This run uses the ASAP7 PDK with modified .lib files. The gates' delay, capacitance and power values were changed, so the results differ from those of the original ASAP7. The other PDK files (.lef, .gds, wire RC) are unchanged.

===== src/rtl/byte_unstriping_pkg.sv =====
// Shared definitions for the 4-lane byte striper/unstriper pair.
package byte_unstriping_pkg;

  localparam int unsigned LANES = 4;
  localparam logic [7:0] INACTIVE_BYTE = 8'h00;

  typedef enum logic {
    IDLE = 1'b0,
    SER  = 1'b1
  } state_t;

endpackage


===== src/rtl/byte_unstriping_group_reg.sv =====
// One 4-lane group holding register with load enable and synchronous clear.
module group_reg
  import byte_unstriping_pkg::*;
#(
  parameter int unsigned DATA_W = 8
) (
  input  logic                          clk,
  input  logic                          rst,
  input  logic                          load,
  input  logic [LANES-1:0][DATA_W-1:0]  d,
  output logic [LANES-1:0][DATA_W-1:0]  q
);

  always_ff @(posedge clk) begin
    if (rst) begin
      q <= '0;
    end else if (load) begin
      q <= d;
    end
  end

endmodule


===== src/rtl/byte_unstriping.sv =====
// Re-serialises 4-byte lane groups into a byte stream, lane 0 first, with a
// one-group pending slot and a sticky overflow flag for dropped groups.
module byte_unstriping
  import byte_unstriping_pkg::*;
#(
  parameter int unsigned       DATA_W   = 8,
  parameter logic [DATA_W-1:0] INACTIVE = DATA_W'(INACTIVE_BYTE)
) (
  input  logic              clk,
  input  logic              rst,
  input  logic              enb,
  input  logic [DATA_W-1:0] rx_lane0,
  input  logic [DATA_W-1:0] rx_lane1,
  input  logic [DATA_W-1:0] rx_lane2,
  input  logic [DATA_W-1:0] rx_lane3,
  input  logic              lanes_valid,
  output logic [DATA_W-1:0] rx_Data,
  output logic              rx_Valid,
  output logic              busy,
  output logic              overflow
);

  state_t state, state_n;
  logic [1:0]              idx, idx_n;
  logic [DATA_W-1:0]       data_n;
  logic                    valid_n;
  logic                    ovf_n;
  logic                    pend_full, pend_full_n;
  logic                    act_load, pend_load;
  logic [LANES-1:0][DATA_W-1:0] in_group, act_d, active_q, pend_q;

  assign in_group = {rx_lane3, rx_lane2, rx_lane1, rx_lane0};
  assign busy     = (state == SER);

  group_reg #(.DATA_W(DATA_W)) u_active (
    .clk  (clk),
    .rst  (rst),
    .load (act_load & enb),
    .d    (act_d),
    .q    (active_q)
  );

  group_reg #(.DATA_W(DATA_W)) u_pending (
    .clk  (clk),
    .rst  (rst),
    .load (pend_load & enb),
    .d    (in_group),
    .q    (pend_q)
  );

  always_ff @(posedge clk) begin
    if (rst) begin
      state     <= IDLE;
      idx       <= '0;
      rx_Data   <= INACTIVE;
      rx_Valid  <= 1'b0;
      overflow  <= 1'b0;
      pend_full <= 1'b0;
    end else if (enb) begin
      state     <= state_n;
      idx       <= idx_n;
      rx_Data   <= data_n;
      rx_Valid  <= valid_n;
      overflow  <= ovf_n;
      pend_full <= pend_full_n;
    end
  end

  always_comb begin
    state_n     = state;
    idx_n       = idx;
    data_n      = rx_Data;
    valid_n     = rx_Valid;
    ovf_n       = overflow;
    pend_full_n = pend_full;
    act_load    = 1'b0;
    pend_load   = 1'b0;
    act_d       = in_group;

    unique case (state)
      IDLE: begin
        if (lanes_valid) begin
          act_load = 1'b1;
          data_n   = rx_lane0;
          valid_n  = 1'b1;
          idx_n    = '0;
          state_n  = SER;
        end else begin
          data_n  = INACTIVE;
          valid_n = 1'b0;
        end
      end
      SER: begin
        if (idx != 2'd3) begin
          data_n = active_q[idx + 2'd1];
          idx_n  = idx + 2'd1;
          if (lanes_valid) begin
            if (!pend_full) begin
              pend_load   = 1'b1;
              pend_full_n = 1'b1;
            end else begin
              ovf_n = 1'b1;
            end
          end
        end else if (pend_full) begin
          // Pending group goes out first; a simultaneous strobe refills the slot.
          act_load = 1'b1;
          act_d    = pend_q;
          data_n   = pend_q[0];
          idx_n    = '0;
          if (lanes_valid) begin
            pend_load = 1'b1;
          end else begin
            pend_full_n = 1'b0;
          end
        end else if (lanes_valid) begin
          act_load = 1'b1;
          data_n   = rx_lane0;
          idx_n    = '0;
        end else begin
          data_n  = INACTIVE;
          valid_n = 1'b0;
          state_n = IDLE;
        end
      end
      default: state_n = IDLE;
    endcase
  end

endmodule


===== config.mk =====
export PLATFORM = asap7
export DESIGN_NAME = byte_unstriping
export DESIGN_NICKNAME = d
export VERILOG_FILES = /design/src/rtl/byte_unstriping_pkg.sv /design/src/rtl/byte_unstriping_group_reg.sv /design/src/rtl/byte_unstriping.sv
export SDC_FILE = /design/constraint.sdc
export NUM_CORES = 1
export LEC_CHECK = 0
export BC_NLDM_LIB_FILES = /design/modified/asap7sc7p5t_AO_RVT_FF_nldm_211120.lib /design/modified/asap7sc7p5t_INVBUF_RVT_FF_nldm_220122.lib /design/modified/asap7sc7p5t_OA_RVT_FF_nldm_211120.lib /design/modified/asap7sc7p5t_SIMPLE_RVT_FF_nldm_211120.lib /design/modified/asap7sc7p5t_SEQ_RVT_FF_nldm_220123.lib
export CORE_MARGIN = 1.2
export CORE_UTILIZATION = 50
export CORNER = BC
export DETAILED_ROUTE_END_ITERATION = 16
export DONT_BUFFER_PORTS = 1
export HOLD_SLACK_MARGIN = 12.0
export PLACE_DENSITY_LB_ADDON = 0.1
export SYNTH_ARGS = -nofsm -noshare
export SYNTH_HDL_FRONTEND = slang
export SYNTH_SLANG_ARGS = --single-unit

===== constraint.sdc =====
# times in ps, capacitances in fF
create_clock -name clk -period 250 [get_ports clk]
set_input_delay 37.5 -clock clk [delete_from_list [all_inputs] [get_ports clk]]
set_output_delay 37.5 -clock clk [all_outputs]
set_load 3 [all_outputs]

===== asap7_excerpts/config.mk =====
# Some lines of asap7/config.mk
# A value set with ?= is a default, which the design's own settings replace.
export DONT_USE_CELLS          = *x1p*_ASAP7* *xp*_ASAP7*
export DONT_USE_CELLS          += SDF* ICG*
export PLACE_DENSITY ?= 0.60
export MIN_ROUTING_LAYER       ?= M2
export MIN_CLK_ROUTING_LAYER   ?= M4
export MAX_ROUTING_LAYER       ?= M7

===== asap7_excerpts/tech.lef =====
# Some lines of asap7/lef/asap7_tech_1x_201209.lef
LAYER M2
  TYPE ROUTING ;
  DIRECTION HORIZONTAL ;
  WIDTH 0.018 ;
  PITCH 0.045 0.036 ;
END M2
LAYER M3
  TYPE ROUTING ;
  DIRECTION VERTICAL ;
  PITCH 0.036 ;
  WIDTH 0.018 ;
END M3
LAYER M4
  TYPE ROUTING ;
  DIRECTION HORIZONTAL ;
  PITCH 0.048 ;
  WIDTH 0.024 ;
END M4
LAYER M5
  TYPE ROUTING ;
  DIRECTION VERTICAL ;
  PITCH 0.048 ;
  WIDTH 0.024 ;
END M5
LAYER M6
  TYPE ROUTING ;
  DIRECTION HORIZONTAL ;
  PITCH 0.064 ;
  WIDTH 0.032 ;
END M6
LAYER M7
  TYPE ROUTING ;
  DIRECTION VERTICAL ;
  PITCH 0.064 ;
  WIDTH 0.032 ;
  TYPE ROUTING ;
  DIRECTION VERTICAL ;
END M7
# Some lines of asap7/lef/asap7sc7p5t_28_R_1x_220121a.lef
SITE asap7sc7p5t
  CLASS CORE ;
  SIZE 0.054 BY 0.270 ;
END asap7sc7p5t

===== asap7_excerpts/setRC.tcl =====
# Some lines of asap7/setRC.tcl
# Resistance in kohm and capacitance in fF, per um of wire. Final timing uses extracted values instead.
set_layer_rc -layer M2 -resistance 4.62311E-02 -capacitance 1.84542E-01
set_layer_rc -layer M3 -resistance 3.63251E-02 -capacitance 1.53955E-01
set_layer_rc -layer M4 -resistance 2.03083E-02 -capacitance 1.89434E-01
set_layer_rc -layer M5 -resistance 1.93005E-02 -capacitance 1.71593E-01
set_layer_rc -layer M6 -resistance 1.18619E-02 -capacitance 1.76146E-01
set_layer_rc -layer M7 -resistance 1.25311E-02 -capacitance 1.47030E-01
set_wire_rc -signal -resistance 3.23151E-02 -capacitance 1.73323E-01
set_wire_rc -clock -resistance 5.13971E-02 -capacitance 1.44549E-01

===== asap7_excerpts/modified/cells.lib =====
/* modified .lib (not the original values) */
/* Excerpt of the modified library that the flow read. It holds, for a selection of cell families,
   the type with the most instances after synthesis of run 1. Some cells of the worst setup path
   after layout of run 1 are included. Delay tables are given for some arcs of that path, cut to the
   rows and columns near its slews and loads. Of an arc's conditions, only those that set its delay
   on the path are kept. The other tables are samples, cut to their first index points. Units and
   nominal conditions, the same in each file, are given once. Other cells, attributes and tables are
   omitted. */
/* /design/modified/asap7sc7p5t_AO_RVT_FF_nldm_211120.lib (modified) */
library (asap7sc7p5t_AO_RVT_FF_nldm_211120) {
  delay_model : table_lookup;
  capacitive_load_unit (1,ff);
  leakage_power_unit : "1pW";
  time_unit : "1ps";
  voltage_unit : "1V";
  nom_voltage : 0.77;
  lu_table_template (delay_template_7x7_x1) {
    variable_1 : input_net_transition;
    variable_2 : total_output_net_capacitance;
  }
  power_lut_template (power_template_7x7_x1) {
    variable_1 : input_transition_time;
    variable_2 : total_output_net_capacitance;
  }
  cell (AO21x1_ASAP7_75t_R) {
    area : 0.08748;
    leakage_power () {
      value : 39.3672;
    }
    pin (Y) {
      direction : output;
      function : "(A1 * A2) + (B)";
      timing () {
        related_pin : "B";
        timing_sense : positive_unate;
        timing_type : combinational;
        when : "(!A1 * A2)";
        cell_rise (delay_template_7x7_x1) {
          index_1 ("10, 20, 40");
          index_2 ("0.72, 1.44");
          values ( \
            "7.92731, 9.33873", \
            "9.34871, 10.7893", \
            "11.2526, 12.6995" \
          );
        }
      }
      internal_power () {
        related_pin : "B";
        when : "(!A1 * !A2)";
        rise_power (power_template_7x7_x1) {
          index_1 ("5, 10");
          index_2 ("0.72, 1.44, 2.88");
          values ( \
            "0.1283, 0.134336, 0.13957", \
            "0.122139, 0.127106, 0.132524" \
          );
        }
      }
    }
    pin (A1) {
      direction : input;
      capacitance : 0.669609;
    }
    pin (A2) {
      direction : input;
      capacitance : 0.684907;
    }
    pin (B) {
      direction : input;
      capacitance : 0.68522;
    }
  }
}
/* /design/modified/asap7sc7p5t_INVBUF_RVT_FF_nldm_220122.lib (modified) */
library (asap7sc7p5t_INVBUF_RVT_FF_nldm_211120) {
  lu_table_template (delay_template_7x7_x1) {
    variable_1 : input_net_transition;
    variable_2 : total_output_net_capacitance;
  }
  cell (BUFx2_ASAP7_75t_R) {
    area : 0.0729;
    leakage_power () {
      value : 53.0569;
    }
    pin (Y) {
      direction : output;
      function : "A";
      timing () {
        related_pin : "A";
        timing_sense : positive_unate;
        timing_type : combinational;
        cell_rise (delay_template_7x7_x1) {
          index_1 ("5, 10, 20");
          index_2 ("1.44, 2.88");
          values ( \
            "11.4214, 13.4798", \
            "12.7938, 14.8469", \
            "15.2259, 17.2662" \
          );
        }
      }
    }
    pin (A) {
      direction : input;
      capacitance : 0.68668;
    }
  }
  cell (INVx1_ASAP7_75t_R) {
    area : 0.04374;
    leakage_power () {
      value : 18.9174;
    }
    pin (Y) {
      direction : output;
      function : "!A";
      timing () {
        related_pin : "A";
        timing_sense : negative_unate;
        timing_type : combinational;
        cell_rise (delay_template_7x7_x1) {
          index_1 ("5, 10");
          index_2 ("0.72, 1.44");
          values ( \
            "5.92027, 8.17137", \
            "7.60503, 10.0883" \
          );
        }
      }
    }
    pin (A) {
      direction : input;
      capacitance : 0.786273;
    }
  }
}
/* /design/modified/asap7sc7p5t_OA_RVT_FF_nldm_211120.lib (modified) */
library (asap7sc7p5t_OA_RVT_FF_nldm_211120) {
  lu_table_template (delay_template_7x7_x1) {
    variable_1 : input_net_transition;
    variable_2 : total_output_net_capacitance;
  }
  power_lut_template (power_template_7x7_x1) {
    variable_1 : input_transition_time;
    variable_2 : total_output_net_capacitance;
  }
  cell (OA211x2_ASAP7_75t_R) {
    area : 0.11664;
    leakage_power () {
      value : 47.2441;
    }
    pin (Y) {
      direction : output;
      function : "(A1 * B * C) + (A2 * B * C)";
      timing () {
        related_pin : "A1";
        timing_sense : positive_unate;
        timing_type : combinational;
        cell_rise (delay_template_7x7_x1) {
          index_1 ("5, 10, 20");
          index_2 ("1.44, 2.88, 5.76");
          values ( \
            "19.5526, 22.4659, 27.2777", \
            "20.9865, 23.8032, 28.638", \
            "23.7472, 26.6323, 31.449" \
          );
        }
      }
      internal_power () {
        related_pin : "C";
        when : "(!A1 * A2 * B)";
        rise_power (power_template_7x7_x1) {
          index_1 ("5, 10");
          index_2 ("1.44, 2.88");
          values ( \
            "0.191078, 0.196073", \
            "0.189306, 0.194132" \
          );
        }
      }
    }
    pin (A1) {
      direction : input;
      capacitance : 0.768456;
    }
    pin (A2) {
      direction : input;
      capacitance : 0.809995;
    }
    pin (B) {
      direction : input;
      capacitance : 0.620564;
    }
    pin (C) {
      direction : input;
      capacitance : 0.635111;
    }
  }
}
/* /design/modified/asap7sc7p5t_SIMPLE_RVT_FF_nldm_211120.lib (modified) */
library (asap7sc7p5t_SIMPLE_RVT_FF_nldm_250407) {
  lu_table_template (delay_template_7x7) {
    variable_1 : input_net_transition;
    variable_2 : total_output_net_capacitance;
  }
  cell (AND2x2_ASAP7_75t_R) {
    area : 0.08748;
    cell_leakage_power : 40.2114;
    leakage_power () {
      value : 40.2114;
    }
    pin (Y) {
      direction : output;
      function : "(A * B)";
      timing () {
        related_pin : "A";
        timing_sense : positive_unate;
        timing_type : combinational;
        cell_rise (delay_template_7x7) {
          index_1 ("5, 10");
          index_2 ("1.44, 2.88");
          values ( \
            "17.152, 20.0889", \
            "18.2968, 21.2309" \
          );
        }
      }
    }
    pin (A) {
      direction : input;
      capacitance : 0.769117;
    }
    pin (B) {
      direction : input;
      capacitance : 0.784735;
    }
  }
  cell (NAND3x1_ASAP7_75t_R) {
    area : 0.16038;
    cell_leakage_power : 41.4819;
    leakage_power () {
      value : 41.4819;
    }
    pin (Y) {
      direction : output;
      function : "(!A) + (!B) + (!C)";
      timing () {
        related_pin : "A";
        timing_sense : negative_unate;
        timing_type : combinational;
        cell_rise (delay_template_7x7) {
          index_1 ("5, 10, 20");
          index_2 ("0.72, 1.44, 2.88");
          values ( \
            "5.20462, 6.77932, 9.75747", \
            "6.37216, 7.90904, 10.8896", \
            "8.17009, 10.1228, 13.2928" \
          );
        }
      }
    }
    pin (A) {
      direction : input;
      capacitance : 1.71902;
    }
    pin (B) {
      direction : input;
      capacitance : 1.67217;
    }
    pin (C) {
      direction : input;
      capacitance : 1.61343;
    }
  }
  cell (NOR2x1_ASAP7_75t_R) {
    area : 0.08748;
    cell_leakage_power : 28.4412;
    leakage_power () {
      value : 28.4412;
    }
    pin (Y) {
      direction : output;
      function : "(!A * !B)";
      timing () {
        related_pin : "B";
        timing_sense : negative_unate;
        timing_type : combinational;
        cell_rise (delay_template_7x7) {
          index_1 ("80, 160, 320");
          index_2 ("0.72, 1.44, 2.88");
          values ( \
            "10.798, 14.3037, 20.0004", \
            "13.8988, 18.4509, 25.8159", \
            "17.9945, 23.9239, 33.5006" \
          );
        }
      }
    }
    pin (A) {
      direction : input;
      capacitance : 1.20928;
    }
    pin (B) {
      direction : input;
      capacitance : 1.22565;
    }
  }
  cell (OR3x1_ASAP7_75t_R) {
    area : 0.08748;
    cell_leakage_power : 37.1314;
    leakage_power () {
      value : 37.1314;
    }
    pin (Y) {
      direction : output;
      function : "(A) + (B) + (C)";
    }
    pin (A) {
      direction : input;
      capacitance : 0.758286;
    }
    pin (B) {
      direction : input;
      capacitance : 0.711297;
    }
    pin (C) {
      direction : input;
      capacitance : 0.749671;
    }
  }
  cell (OR4x1_ASAP7_75t_R) {
    area : 0.10206;
    pin (Y) {
      direction : output;
      function : "(A) + (B) + (C) + (D)";
      timing () {
        related_pin : "B";
        timing_sense : positive_unate;
        timing_type : combinational;
        cell_fall (delay_template_7x7) {
          index_1 ("40, 80");
          index_2 ("0.72, 1.44, 2.88, 5.76");
          values ( \
            "29.7558, 32.6463, 37.2775, 45.0717", \
            "35.6526, 38.6018, 43.3487, 51.3011" \
          );
        }
      }
    }
    pin (A) {
      direction : input;
      capacitance : 0.762039;
    }
    pin (B) {
      direction : input;
      capacitance : 0.711828;
    }
    pin (C) {
      direction : input;
      capacitance : 0.710307;
    }
    pin (D) {
      direction : input;
      capacitance : 0.731314;
    }
  }
  cell (XNOR2x2_ASAP7_75t_R) {
    area : 0.16038;
    cell_leakage_power : 101.881;
    leakage_power () {
      value : 101.881;
    }
    pin (Y) {
      direction : output;
      function : "(A * B) + (!A * !B)";
      timing () {
        related_pin : "A";
        timing_sense : non_unate;
        timing_type : combinational;
        cell_rise (delay_template_7x7) {
          index_1 ("5, 10, 20");
          index_2 ("1.44, 2.88, 5.76");
          values ( \
            "17.4177, 19.3223, 22.7417", \
            "18.3882, 20.2973, 23.7134", \
            "20.0868, 21.9936, 25.4184" \
          );
        }
      }
    }
    pin (A) {
      direction : input;
      capacitance : 1.47185;
    }
    pin (B) {
      direction : input;
      capacitance : 1.3795;
    }
  }
}
/* /design/modified/asap7sc7p5t_SEQ_RVT_FF_nldm_220123.lib (modified) */
library (asap7sc7p5t_SEQ_RVT_FF_nldm_220123) {
  lu_table_template (delay_template_7x7) {
    variable_1 : input_net_transition;
    variable_2 : total_output_net_capacitance;
  }
  power_lut_template (passive_power_template_7x1) {
    variable_1 : input_transition_time;
  }
  cell (DFFHQNx1_ASAP7_75t_R) {
    area : 0.2916;
    leakage_power () {
      value : 94.9397;
    }
    pin (QN) {
      direction : output;
      function : "IQN";
      timing () {
        related_pin : "CLK";
        timing_sense : non_unate;
        timing_type : rising_edge;
        cell_fall (delay_template_7x7) {
          index_1 ("20, 40, 80");
          index_2 ("0.72, 1.44, 2.88, 5.76");
          values ( \
            "41.2009, 45.2374, 51.7595, 61.7735", \
            "45.6443, 49.6684, 56.189, 66.2027", \
            "51.4873, 55.5149, 62.0319, 72.0546" \
          );
        }
      }
    }
    pin (CLK) {
      direction : input;
      capacitance : 0.709934;
      internal_power () {
        when : "(!D * !QN)";
        fall_power (passive_power_template_7x1) {
          index_1 ("5, 10");
          values ( \
            "0.678842, 0.673363" \
          );
        }
      }
    }
    pin (D) {
      direction : input;
      capacitance : 0.845036;
    }
    ff (IQN,IQNN) {
      clocked_on : "CLK";
      next_state : "!D";
    }
  }
}

Results with the modified .lib:
### Word level (Yosys, flattened, before mapping)

Index checks and enable logic that the tools add are counted.

| word-level totals | value |
|---|---|
| memory bits (read-only) | 0 |
| register bits | 78 |
| logic and storage cells | 57 |
| bits in latches | 0 |
| input port bits | 36 |
| output and inout port bits | 11 |
| memories kept | 0 |
| RAM bits | 0 |

| operators by class | value |
|---|---|
| div/mod/pow operators | 0 |
| $lt $le $gt $ge | 1 |
| reduce and logical (&&, ||, !) cells | 3 |
| add/sub/neg operators | 1 |
| multiplexer cells | 30 |
| shifts and indexed selects | 0 |
| eq/ne operators | 5 |
| multipliers | 0 |
| bitwise operators | 3 |

Operators with widths:

| operator | number |
|---|---|
| 2-to-1 mux 32 bit | 3 |
| 2-to-1 mux 8 bit | 4 |
| binary-select mux 8 bit (select 2 bit) | 1 |
| case mux 8 bit (2 select lines) | 1 |
| 2-to-1 mux 1 bit | 14 |
| != test 2 bit, second input constant | 5 |
| 2-to-1 mux 2 bit | 3 |
| case mux 1 bit (2 select lines) | 3 |
| AND reduction 5 bit | 1 |
| case mux 2 bit (2 select lines) | 1 |
| AND reduction 4 bit | 1 |
| less-than comparator 2 x 3 -> 1 bit, second input constant | 1 |
| AND reduction 3 bit | 1 |
| adder 2 x 1 -> 2 bit, second input constant | 1 |
| bitwise AND 1 bit | 2 |
| inverter 1 bit | 1 |

### Logic depth before layout (Yosys ltp)

Gate-level depths: netlist of run 1.

| depth | value |
|---|---|
| depth in word-level cells | 5 |
| mapped depth | 7 |
| mapped depth without buffers | 4 |

### Cells and area by module

From an unflattened synthesis of run 1, not the netlist that was laid out.

| second synthesis, totals | value |
|---|---|
| cells, all modules | 548 |
| area, all modules | 65.129 µm² |

By module, submodules not included:

| module | cells an instance | times used | area each (µm²) | sequential area each (µm²) |
|---|---|---|---|---|
| group_reg | 171 | 2 | 21.841 | 9.331 |
| byte_unstriping | 206 | 1 | 21.447 | 4.082 |

### Least setup slack after synthesis of run 1

No wires, ideal clock.

| timing | value |
|---|---|
| path type | flip-flop to flip-flop |
| from | register idx[0] |
| to | register u_pending.q[24] (netlist name) |
| slack | 65.5 ps |
| buffers on the path | 1 |
| arrival | 172.3 ps |
| stages on the path, launching flop included | 6 |
| clock period less this slack | 184.5 ps |
| data required time | 237.8 ps |
| cells stage by stage | DFFHQNx1 > NOR2x2 > XNOR2x2 > BUFx2 > OR3x1 > OA211x2 |

| between the ends | value |
|---|---|
| word-level cells in the longest chain between the ends | 4 |

Ends and longest elaborated chain:

| item | RTL line | text |
|---|---|---|
| start: declaration | byte_unstriping.sv:24 | `logic [1:0] idx, idx_n;` |
| start signal: assignment | byte_unstriping.sv:61 | `idx <= idx_n;` |
| != test 2 bit | byte_unstriping.sv:94 | `if (idx != 2'd3) begin` |
| 2-to-1 mux 1 bit | byte_unstriping.sv:94 |  |
| 2-to-1 mux 1 bit | byte_unstriping.sv:80 | `unique case (state)` |
| bitwise AND 1 bit | byte_unstriping.sv:46 | `.load (pend_load & enb),` |
| end signal: assignment | byte_unstriping_group_reg.sv:16 | `q <= '0;` |
| end signal: assignment | byte_unstriping_group_reg.sv:18 | `q <= d;` |
| end: declaration | byte_unstriping_group_reg.sv:11 | `output logic [LANES-1:0][DATA_W-1:0] q` |

No other way between the ends.
A chain may end at the register's enable or synchronous reset.

### Worst setup path in the final report of run 1

| timing | value |
|---|---|
| from | register pend_full |
| to | register u_active.q[24] (netlist name) |

| between the ends | value |
|---|---|
| word-level cells in the longest chain between the ends | 4 |

Ends and longest elaborated chain:

| item | RTL line | text |
|---|---|---|
| start: declaration | byte_unstriping.sv:28 | `logic pend_full, pend_full_n;` |
| start signal: assignment | byte_unstriping.sv:65 | `pend_full <= pend_full_n;` |
| 2-to-1 mux 1 bit | byte_unstriping.sv:105 | `end else if (pend_full) begin` |
| 2-to-1 mux 1 bit | byte_unstriping.sv:94 |  |
| case mux 1 bit (2 select lines) | byte_unstriping.sv:80 |  |
| bitwise AND 1 bit | byte_unstriping.sv:38 | `.load (act_load & enb),` |
| end signal: assignment | byte_unstriping_group_reg.sv:16 |  |
| end signal: assignment | byte_unstriping_group_reg.sv:18 |  |
| end: declaration | byte_unstriping_group_reg.sv:11 |  |

Parallel ways exist; a longest one is shown, timed or not.

### Cells and area after synthesis of run 1, for the excerpt's cell types

Instances and area:

| cell | number | area (µm²) |
|---|---|---|
| INVx1 | 72 | 3.149 |
| DFFHQNx1 | 70 | 20.412 |
| OA211x2 | 67 | 7.815 |
| AO21x1 | 58 | 5.074 |
| OR3x1 | 34 | 2.974 |
| BUFx2 | 33 | 2.406 |
| NOR2x1 | 29 | 2.537 |
| AND2x2 | 9 | 0.787 |
| NAND3x1 | 6 | 0.962 |
| OR4x1 | 4 | 0.408 |
| XNOR2x2 | 1 | 0.160 |
| other types (15) | 61 | 7.421 |
| all cells | 444 | 54.106 |

### Cell delays on the worst setup path of the routed design of run 1

Extracted parasitics: loads include the wires, and delays are computed at the effective capacitance, not at the whole load.

| start of the path | value |
|---|---|
| path type | flip-flop to flip-flop |
| clock arrival at the launching flip-flop | 45.7 ps |

Arcs:

| cell | pins | transitions | wire delay to the input (ps) | input transition (ps) | fanout | load (fF) | arc delay (ps) | output arrival (ps) |
|---|---|---|---|---|---|---|---|---|
| DFFHQNx1 | CLK->QN | rise->fall | 0.0 | 30.8 | 2 | 2.42 | 52.0 | 97.7 |
| BUFx3 | A->Y | fall->fall | 0.2 | 25.8 | 21 | 24.84 | 32.5 | 130.4 |
| OR4x1 | B->Y | fall->fall | 3.1 | 43.2 | 1 | 1.63 | 33.7 | 167.2 |
| BUFx6f | A->Y | fall->fall | 0.1 | 15.0 | 48 | 50.89 | 20.4 | 187.7 |
| NOR2x1 | B->Y | fall->rise | 24.8 | 85.2 | 1 | 0.80 | 11.4 | 223.8 |
| AO21x1 | B->Y | rise->rise | 0.1 | 15.3 | 1 | 0.72 | 8.7 | 232.6 |
| BUFx2 | A->Y | rise->rise | 0.1 | 6.3 | 1 | 0.77 | 10.8 | 243.4 |
| AO21x1 | A2->Y | rise->rise | 0.1 | 5.0 | 1 | 0.86 | 8.6 | 252.0 |
| BUFx2 | A->Y | rise->rise | 0.1 | 6.8 | 1 | 1.02 | 11.3 | 263.4 |

| end of the path | value |
|---|---|
| arrival | 263.5 ps |
| data required time | 288.4 ps |
| slack | 24.9 ps |

Results with the modified .lib:
==> results.json, run 1 <==
{
  "outcome": "completed",
  "grt_first_pass_wirelength_um": 1870,
  "skew_ps": 4.76,
  "drcViolationCount": 0,
  "synth_fa_ha_area_share_pct": 0,
  "worstPathRequired_ps": 288,
  "clk_latency_ps": 47,
  "dr.pass1.iters": 5,
  "cap_violations": 0,
  "coreArea_um2": 103,
  "rsz0062_at_grt": "false",
  "comb_power_share_pct": 19.1,
  "synthXorXnorAreaFrac_pct": 0.296,
  "portBuffers": 0,
  "antenna_cells_inserted": 0,
  "arrival_ps": 264,
  "drt_iter0_markers": 122,
  "die_w_um": 12.8,
  "start_util_pct": 52.5,
  "leakage_uw": 0.0209,
  "ys_ff_latch": 70,
  "clock_sinks": 70,
  "via_per_inst": 6.98,
  "hold_path.class": "in2reg",
  "nets": 570,
  "synth_simple_gate_area_share_pct": 15.9,
  "hold_viol": 0,
  "root_buffer": "BUFx2",
  "period_share_pct": 90.0,
  "setup_viol": 0,
  "cts_tree": "done",
  "cts_buffer_depth": 2,
  "drv_slew": 0,
  "total_power_uw": 857,
  "placed_cells": 487,
  "syn_area_um2": 54.1,
  "post-route-min-period_ps": 225,
  "fp.dieH_um": 12.8,
  "synth_cells": 444,
  "worstSetupEndpointType": "register",
  "grt_remaining_overflow": 0,
  "ys_warn_count": 1,
  "p_per_area_nw_per_um2": 13600,
  "slew_headroom_pct": 67.6,
  "grt_usage_pct": 8.84,
  "avgSynthCellArea_um2": 0.122,
  "cts.htree.levels": 3,
  "dieArea_um2": 164,
  "critPathMaxFanout": 48,
  "start_kind": "register",
  "final_util_pct": 61.1,
  "peakVddDrop_uv": 4540,
  "wl_um": 1170,
  "final_cell_count_no_fill": 613,
  "first_global_vias": 3971,
  "tns_ps": 0,
  "synth_fp_nets": 480,
  "grt_max_degree": 49,
  "area_delta_synth_final_pct": 16.4,
  "ios": 47,
  "final_layout_size_suffix_gt1_share_pct": 42.7,
  "gp_congestion": 0.575,
  "synth_comb_area_leader": "compound AO/OA/AOI/OAI gates",
  "fin_hold_ws_ps": 14.9,
  "cts_setup_buffers": 0,
  "mostFrequentLayoutCells": "BUFx2 (119), INVx1 (72), DFFHQNx1 (70)",
  "p_int_uw": 535,
  "final_common_cell": "BUFx2",
  "max_freq_mhz": 4440,
  "cts_buffers": 9,
  "wire_per_inst_um": 1.91,
  "place_hpwl_um": 729,
  "pwr-share-clk_pct": 30.8,
  "synth_cell_type_count": 26,
  "drtAntennaViolNets": 0,
  "worst_slew_pin_slew_ps": 104,
  "synth_compound_area_share_pct": 33.1,
  "swShare_pct": 37.6,
  "clk_pin_slew_ps": 32,
  "pwr-share-seq_pct": 50.1,
  "ys_seq_area_share_pct": 37.7,
  "num_rows": 37,
  "num_vias": 4280,
  "p_switching_uw": 322,
  "path_class": "reg2reg"
}
## cells in the mapped netlist
| master | number | area (um^2) |
|---|---|---|
| AO221x1 | 12 | 1.75 |
| BUFx6f | 4 | 0.583 |
| AOI211x1 | 1 | 0.175 |
| NOR2x1 | 29 | 2.54 |
| NAND2x1 | 3 | 0.262 |
| AOI21x1 | 14 | 1.63 |
| AO32x1 | 1 | 0.117 |
| OA211x2 | 67 | 7.81 |
| NOR3x1 | 1 | 0.160 |
| XNOR2x2 | 1 | 0.160 |
| OR3x2 | 1 | 0.102 |
| AND3x1 | 3 | 0.262 |
| NAND3x1 | 6 | 0.962 |
| AND2x2 | 9 | 0.787 |
| BUFx12f | 1 | 0.262 |
| INVx11 | 1 | 0.190 |
| OA21x2 | 12 | 1.22 |
| OAI21x1 | 1 | 0.117 |
| OR3x1 | 34 | 2.97 |
| DFFHQNx1 | 70 | 20.4 |
| BUFx2 | 33 | 2.41 |
| AO21x1 | 58 | 5.07 |
| OR4x1 | 4 | 0.408 |
| INVx1 | 72 | 3.15 |
| NOR2x2 | 1 | 0.146 |
| BUFx3 | 5 | 0.437 |
## stage by stage
step,setup slack (ps),area (um^2)
2_1_floorplan,65.5,54.1
3_3_place_gp,37.7,53.7
3_5_place_dp,36.4,53.7
4_1_cts,36.5,61.5
5_1_grt,23.6,63.0
6_report,24.9,63.0
## worst max-delay path, cell delays in order (launching register included)
cell and delay (ps):
DFFHQNx1 52, BUFx3 33, OR4x1 34, BUFx6f 20
NOR2x1 11, AO21x1 9, BUFx2 11, AO21x1 9
BUFx2 11
## path summary, 6_finish.rpt
kind	start	to	slack, ps	depth (start not counted)
worst min-delay path	rx_lane3[4]	u_pending.q[28]$_SDFFE_PP0P_	15	2
worst max-delay path	pend_full$_SDFFE_PP0P_	u_active.q[24]$_SDFFE_PP0P_	25	8
worst min register to register	rx_Valid$_SDFFE_PP0P_	rx_Valid$_SDFFE_PP0P_	49	2
worst max register to register	pend_full$_SDFFE_PP0P_	u_active.q[24]$_SDFFE_PP0P_	25	8
## kinds of logic (layout without fill, tap and decap cells)
family / count (synthesis) / in the layout
and+or+nand+nor: 91 / 91
DFF: 70 / 70
buffers and inverters: 116 / 211
AOI/OAI and AO/OA: 166 / 166
xor gates and xnor gates: 1 / 1
## flip-flops by register name (all words and copies together), names as in the netlist
name,flops
busy,1
idx,2
rx_Data,8
rx_Valid,1
u_pending.q,32
overflow,1
u_active.q,24
pend_full,1
## layout make-up
cell class,count,area [um^2]
fill,594,40.0
clock inverter,7,0.583
sequential,70,20.4
multi-input combinational,258,26.7
clock buffer,9,0.656
timing repair buffer,122,9.19
tap,74,2.16
inverter,73,3.34
## per-layer routing
metal / routed length, um / track usage (%)
M4: 114 / 2.27
M7: 0 / 0
M2: 434 / 19.8
M3: 574 / 17.5
M6: 0 / 0
M5: 48 / 3.51
## what timing repair did
item / in CTS / in global routing
hold buffers: 90 / 20
endpoints found under the hold margin: 37 / 24
endpoints found under the setup margin: 0 / 0
gates resized for setup: 0 / 0
## power groups by stage
stage                     clock network (uW)  logic (uW)  registers (uW)
after floorplan                            0         124             443
after global placement                     0         123             445
after detailed placement                   0         124             445
after CTS                                265         157             429
after global routing                     279         171             431
final                                    264         164             429
Note: power is estimated with default switching activity, not from simulation.
==> run 2, diff against run 1 <==
--- a/config.mk
+++ b/config.mk
@@ -9,3 +9,3 @@
 export CORE_MARGIN = 1.2
-export CORE_UTILIZATION = 50
+export CORE_UTILIZATION = 34
 export CORNER = BC
==> constraint.sdc (replaced) <==
# times in ps, capacitances in fF
create_clock -name clk -period 250 [get_ports clk]
set_input_delay 12.5 -clock clk [delete_from_list [all_inputs] [get_ports clk]]
set_output_delay 12.5 -clock clk [all_outputs]
set_load 3 [all_outputs]
Results with the modified .lib:
==> results.json, run 2 (synthesized netlist as in run 1, its figures left out) <==
{
  "worstSetupEndpointType": "register",
  "grt_remaining_overflow": 0,
  "grt_first_pass_wirelength_um": 2030,
  "regMostFlops": "u_pending.q",
  "hold_viol": 0,
  "cts_buffer_depth": 2,
  "root_buffer": "BUFx4",
  "drtAntennaViolNets": 0,
  "wire_per_inst_um": 2.00,
  "num_rows": 46,
  "period_share_pct": 90.8,
  "dieArea_um2": 225,
  "die_w_um": 15.0,
  "seqCellArea_um2": 20.4,
  "clk_latency_ps": 44,
  "tns_ps": 0,
  "fin_area_um2": 66.4,
  "final_layout_size_suffix_gt1_share_pct": 46.3,
  "hold_path.class": "in2reg",
  "max_freq_mhz": 4410,
  "path_class": "reg2reg",
  "wl_um": 1330,
  "outcome": "completed",
  "start_util_pct": 34.8,
  "post-route-min-period_ps": 227,
  "cap_violations": 0,
  "path_cells": "BUFx3, OR4x1, BUFx6f, NOR2x1, AO21x1, BUFx2, AO21x1, BUFx2",
  "via_per_inst": 6.70,
  "slowest_delay_ps": 49,
  "total_power_uw": 886,
  "skew_ps": 2.59,
  "start_kind": "register",
  "dpl_cell_area_um2": 54.4,
  "fillers": 881,
  "grt_usage_pct": 7.15,
  "rsz0062_at_grt": "false",
  "leakage_uw": 0.0221,
  "grt_max_degree": 49,
  "first_global_vias": 4074,
  "multi_input_area_um2": 26.7,
  "setup_viol": 0,
  "largest_reg_flops": 32,
  "slew_headroom_pct": 64.4,
  "final_common_cell": "BUFx2",
  "drcViolationCount": 0,
  "area_delta_synth_final_pct": 22.6,
  "cts_tree": "done",
  "nets": 608,
  "drv_slew": 0,
  "place_hpwl_um": 827,
  "peakVddDrop_uv": 2600,
  "dr.pass1.iters": 4,
  "portBuffers": 0,
  "clock_sinks": 70,
  "fp.dieH_um": 15.0,
  "worst_slew_pin_slew_ps": 114,
  "coreArea_um2": 156,
  "worstPathRequired_ps": 286,
  "cts_buffers": 9,
  "clk_pin_slew_ps": 18,
  "p_per_area_nw_per_um2": 13400,
  "num_vias": 4472,
  "gp_congestion": 0.542,
  "reg_top3": "u_pending.q: 32 flops, u_active.q: 24 flops, rx_Data: 8 flops",
  "antenna_cells_inserted": 0,
  "cpMaxStageDelayCell": "DFFHQNx1",
  "critPathMaxFanout": 48,
  "arrival_ps": 263,
  "drt_iter0_markers": 76,
  "cts.htree.levels": 3,
  "mostFrequentLayoutCells": "BUFx2 (146), INVx1 (72), DFFHQNx1 (70)",
  "ios": 47
}
[run 2: cell type report]
class                           instances  share of cell area [%]
Clock buffer                           11                    1.69
Multi-Input combinational cell        258                    40.2
Inverter                               73                    5.03
Timing Repair Buffer                  160                    18.0
Clock inverter                          3                   0.308
Tap cell                               92                    4.04
Sequential cell                        70                    30.8
[run 2: stage by stage]
| step | worst slack (ps) | utilization [%] | std cells | hold WS, ps |
|---|---|---|---|---|
| floorplan | 65.5 | - | 444 | 12.1 |
| global placement | 42.0 | 35.0 | 507 | 7.08 |
| detailed placement | 38.4 | 35.0 | 507 | 7.15 |
| CTS | 31.7 | 40.7 | 626 | -21.3 |
| global route | 15.9 | 42.6 | 667 | 12.4 |
| finish | 23.1 | 42.6 | 667 | 14.5 |
[run 2: final timing paths]
kind	endpoint	slack, ps	cells after the start	from
worst max-delay path	u_active.q[15]$_SDFFE_PP0P_	23	8	pend_full$_SDFFE_PP0P_
worst min-delay path	u_active.q[27]$_SDFFE_PP0P_	14	6	rx_lane3[3]
worst max register to register	u_active.q[15]$_SDFFE_PP0P_	23	8	pend_full$_SDFFE_PP0P_
worst min register to register	overflow$_SDFFE_PP0P_	49	2	overflow$_SDFFE_PP0P_
[run 2: repair_timing]
item,4_1_cts,5_1_grt
resized for setup,0,0
setup buffers,0,0
hold buffers,105,41
endpoints found under the hold margin,70,64
[run 2: per-layer routing]
metal	up-vias	wire, um	track usage, %
M1	1786	-	-
M2	2458	560	15.8
M3	192	659	14.9
M4	36	71	1.47
M5	0	41	2.57
M6	0	0	0
M7	-	0	0
[run 2: where the power goes]
part           internal, uW  total (uW)  switching (uW)
clock                  86.5         273             186
combinational          77.1         183             106
sequential              417         430            13.3
total                   580         886             306
[run 2: critical path: cells and delay by family, from the launching register on]
family / cells / cell delay [ps]
buf+inv: 4 / 71
flops: 1 / 49
simple gates: 2 / 46
compound gates: 2 / 18
==> run 3, diff against run 2 <==
Settings changed: CTS_BUF_LIST from default to BUFx8_ASAP7_75t_R, SLEW_MARGIN from default to 20.
Results with the modified .lib:
==> results.json, run 3 (synthesized netlist as in run 1, its figures left out) <==
{
  "outcome": "completed",
  "place_hpwl_um": 827,
  "leakage_uw": 0.0223,
  "first_global_vias": 4052,
  "nets": 602,
  "path_class": "reg2reg",
  "via_per_inst": 6.66,
  "start_util_pct": 34.8,
  "cts_setup_buffers": 0,
  "slew_headroom_pct": 65.1,
  "fp.dieH_um": 15.0,
  "arrival_ps": 256,
  "grt_max_degree": 49,
  "cpLargestDelayFamily": "buffers and inverters",
  "cts_buffers": 9,
  "antenna_cells_inserted": 0,
  "grt_util_m4_pct": 1.59,
  "dieArea_um2": 225,
  "area_delta_synth_final_pct": 22.8,
  "num_vias": 4404,
  "num_rows": 46,
  "cts_tree": "done",
  "drcViolationCount": 0,
  "use_m2_pct": 16.0,
  "reg_top3": "u_pending.q: 32 flops, u_active.q: 24 flops, rx_Data: 8 flops",
  "grt.m3_usage_pct": 15.0,
  "wire_per_inst_um": 2.03,
  "p_per_area_nw_per_um2": 14200,
  "peakVddDrop_uv": 3130,
  "min_from": "lanes_valid",
  "path_cells": "BUFx3, OR4x1, BUFx6f, NOR2x1, AO21x1, BUFx2, AO21x1, BUFx2",
  "cts_buffer_depth": 2,
  "path_buf_inv": 4,
  "gp_congestion": 0.542,
  "grt_busiest_layer": "M2",
  "ff2ff_path_depth": 8,
  "portBuffers": 0,
  "cts_resized": 0,
  "hold_path.class": "in2reg",
  "clk_pin_slew_ps": 12,
  "grt_usage_pct": 7.22,
  "holdBufCountCts": 105,
  "final_common_cell": "BUFx2",
  "mostFrequentLayoutCells": "BUFx2 (140), INVx1 (74), DFFHQNx1 (70)",
  "post-route-min-period_ps": 226,
  "r2r_start": "pend_full$_SDFFE_PP0P_",
  "worstHoldPathCells": 5,
  "clock_sinks": 70,
  "min_to": "rx_Data[2]$_SDFFE_PP0P_",
  "slowest_delay_ps": 47,
  "die_w_um": 15.0,
  "ios": 47,
  "period_share_pct": 90.4,
  "final_layout_size_suffix_gt1_share_pct": 45.3,
  "drt_iter0_markers": 94,
  "worst_slew_pin_slew_ps": 112,
  "final_util_pct": 42.7,
  "root_buffer": "BUFx8",
  "tns_ps": 0,
  "setup_viol": 0,
  "wl_um": 1340,
  "clk_latency_ps": 38,
  "dr.pass1.iters": 4,
  "skew_ps": 2.24,
  "grt_first_pass_wirelength_um": 2050,
  "cap_violations": 0,
  "grt_remaining_overflow": 0,
  "cpMaxStageDelayCell": "DFFHQNx1",
  "worstPathRequired_ps": 280,
  "hold_viol": 0,
  "worstSetupEndpointType": "register",
  "start_kind": "register",
  "drv_slew": 0,
  "coreArea_um2": 156,
  "critPathMaxFanout": 48,
  "rsz0062_at_grt": "false",
  "worst_r2r_endpoint": "u_active.q[15]$_SDFFE_PP0P_",
  "largest_reg_flops": 32,
  "cts.htree.levels": 3,
  "drtAntennaViolNets": 0,
  "max_freq_mhz": 4420,
  "total_power_uw": 942,
  "rrSetupSlack_ps": 24,
  "regMostFlops": "u_pending.q"
}
## run 3: changes by cell type in the layout (fill, tap and decap cells not counted), sizes merged
cell / change
INV: +2
BUF: -8
## run 3: metal layers
| metal | share of wire (%) | routed length (um) | up-vias |
|---|---|---|---|
| M7 | 0 | 0 | - |
| M6 | 0 | 0 | 0 |
| M5 | 2.9 | 39 | 0 |
| M4 | 5.4 | 72 | 35 |
| M3 | 50 | 671 | 174 |
| M2 | 42 | 560 | 2421 |
| M1 | - | - | 1774 |
## run 3: worst max-delay path by stage
stage	start	depth (start not counted)	to	slack, ps
finish	pend_full$_SDFFE_PP0P_	8	u_active.q[15]$_SDFFE_PP0P_	24
global route	pend_full$_SDFFE_PP0P_	8	u_active.q[15]$_SDFFE_PP0P_	17
CTS	pend_full$_SDFFE_PP0P_	8	u_active.q[17]$_SDFFE_PP0P_	34
detailed placement	idx[1]$_SDFFE_PP0P_	5	u_pending.q[5]$_SDFFE_PP0P_	38
global placement	idx[1]$_SDFFE_PP0P_	5	u_pending.q[31]$_SDFFE_PP0P_	42
floorplan	idx[0]$_SDFFE_PP0P_	5	u_pending.q[24]$_SDFFE_PP0P_	66
## run 3: metrics by stage
step / setup WS (ps) / hold slack, ps / cell area [um^2] / instances
after floorplan: 65.5 / 12.1 / 54.1 / 444
after global placement: 42.0 / 7.08 / 54.4 / 507
after detailed placement: 38.4 / 7.15 / 54.4 / 507
after CTS: 33.7 / -13.3 / 63.9 / 626
after global routing: 17.0 / 12.2 / 66.5 / 661
final: 23.9 / 14.0 / 66.5 / 661
## run 3: power by group
group	total, uW	internal [uW]	switching [uW]
Sequential	433	419	13.3
Clock	328	133	195
Combinational	181	76.1	105
Total	942	629	313
## run 3: worst register-to-register path, stage delays in order, from the launching register on
cell,delay [ps]
DFFHQNx1,47
BUFx3,32
OR4x1,35
BUFx6f,19
NOR2x1,45
AO21x1,9
BUFx2,11
AO21x1,9
BUFx2,11
## run 3: cell type report
cell class                      count  area, um^2
Tap cell                           92        2.68
Sequential cell                    70        20.4
Clock buffer                        9        1.57
Clock inverter                      5       0.292
Timing Repair Buffer              154        11.5
Inverter                           73        3.34
Fill cell                         891        89.1
Multi-Input combinational cell    258        26.7
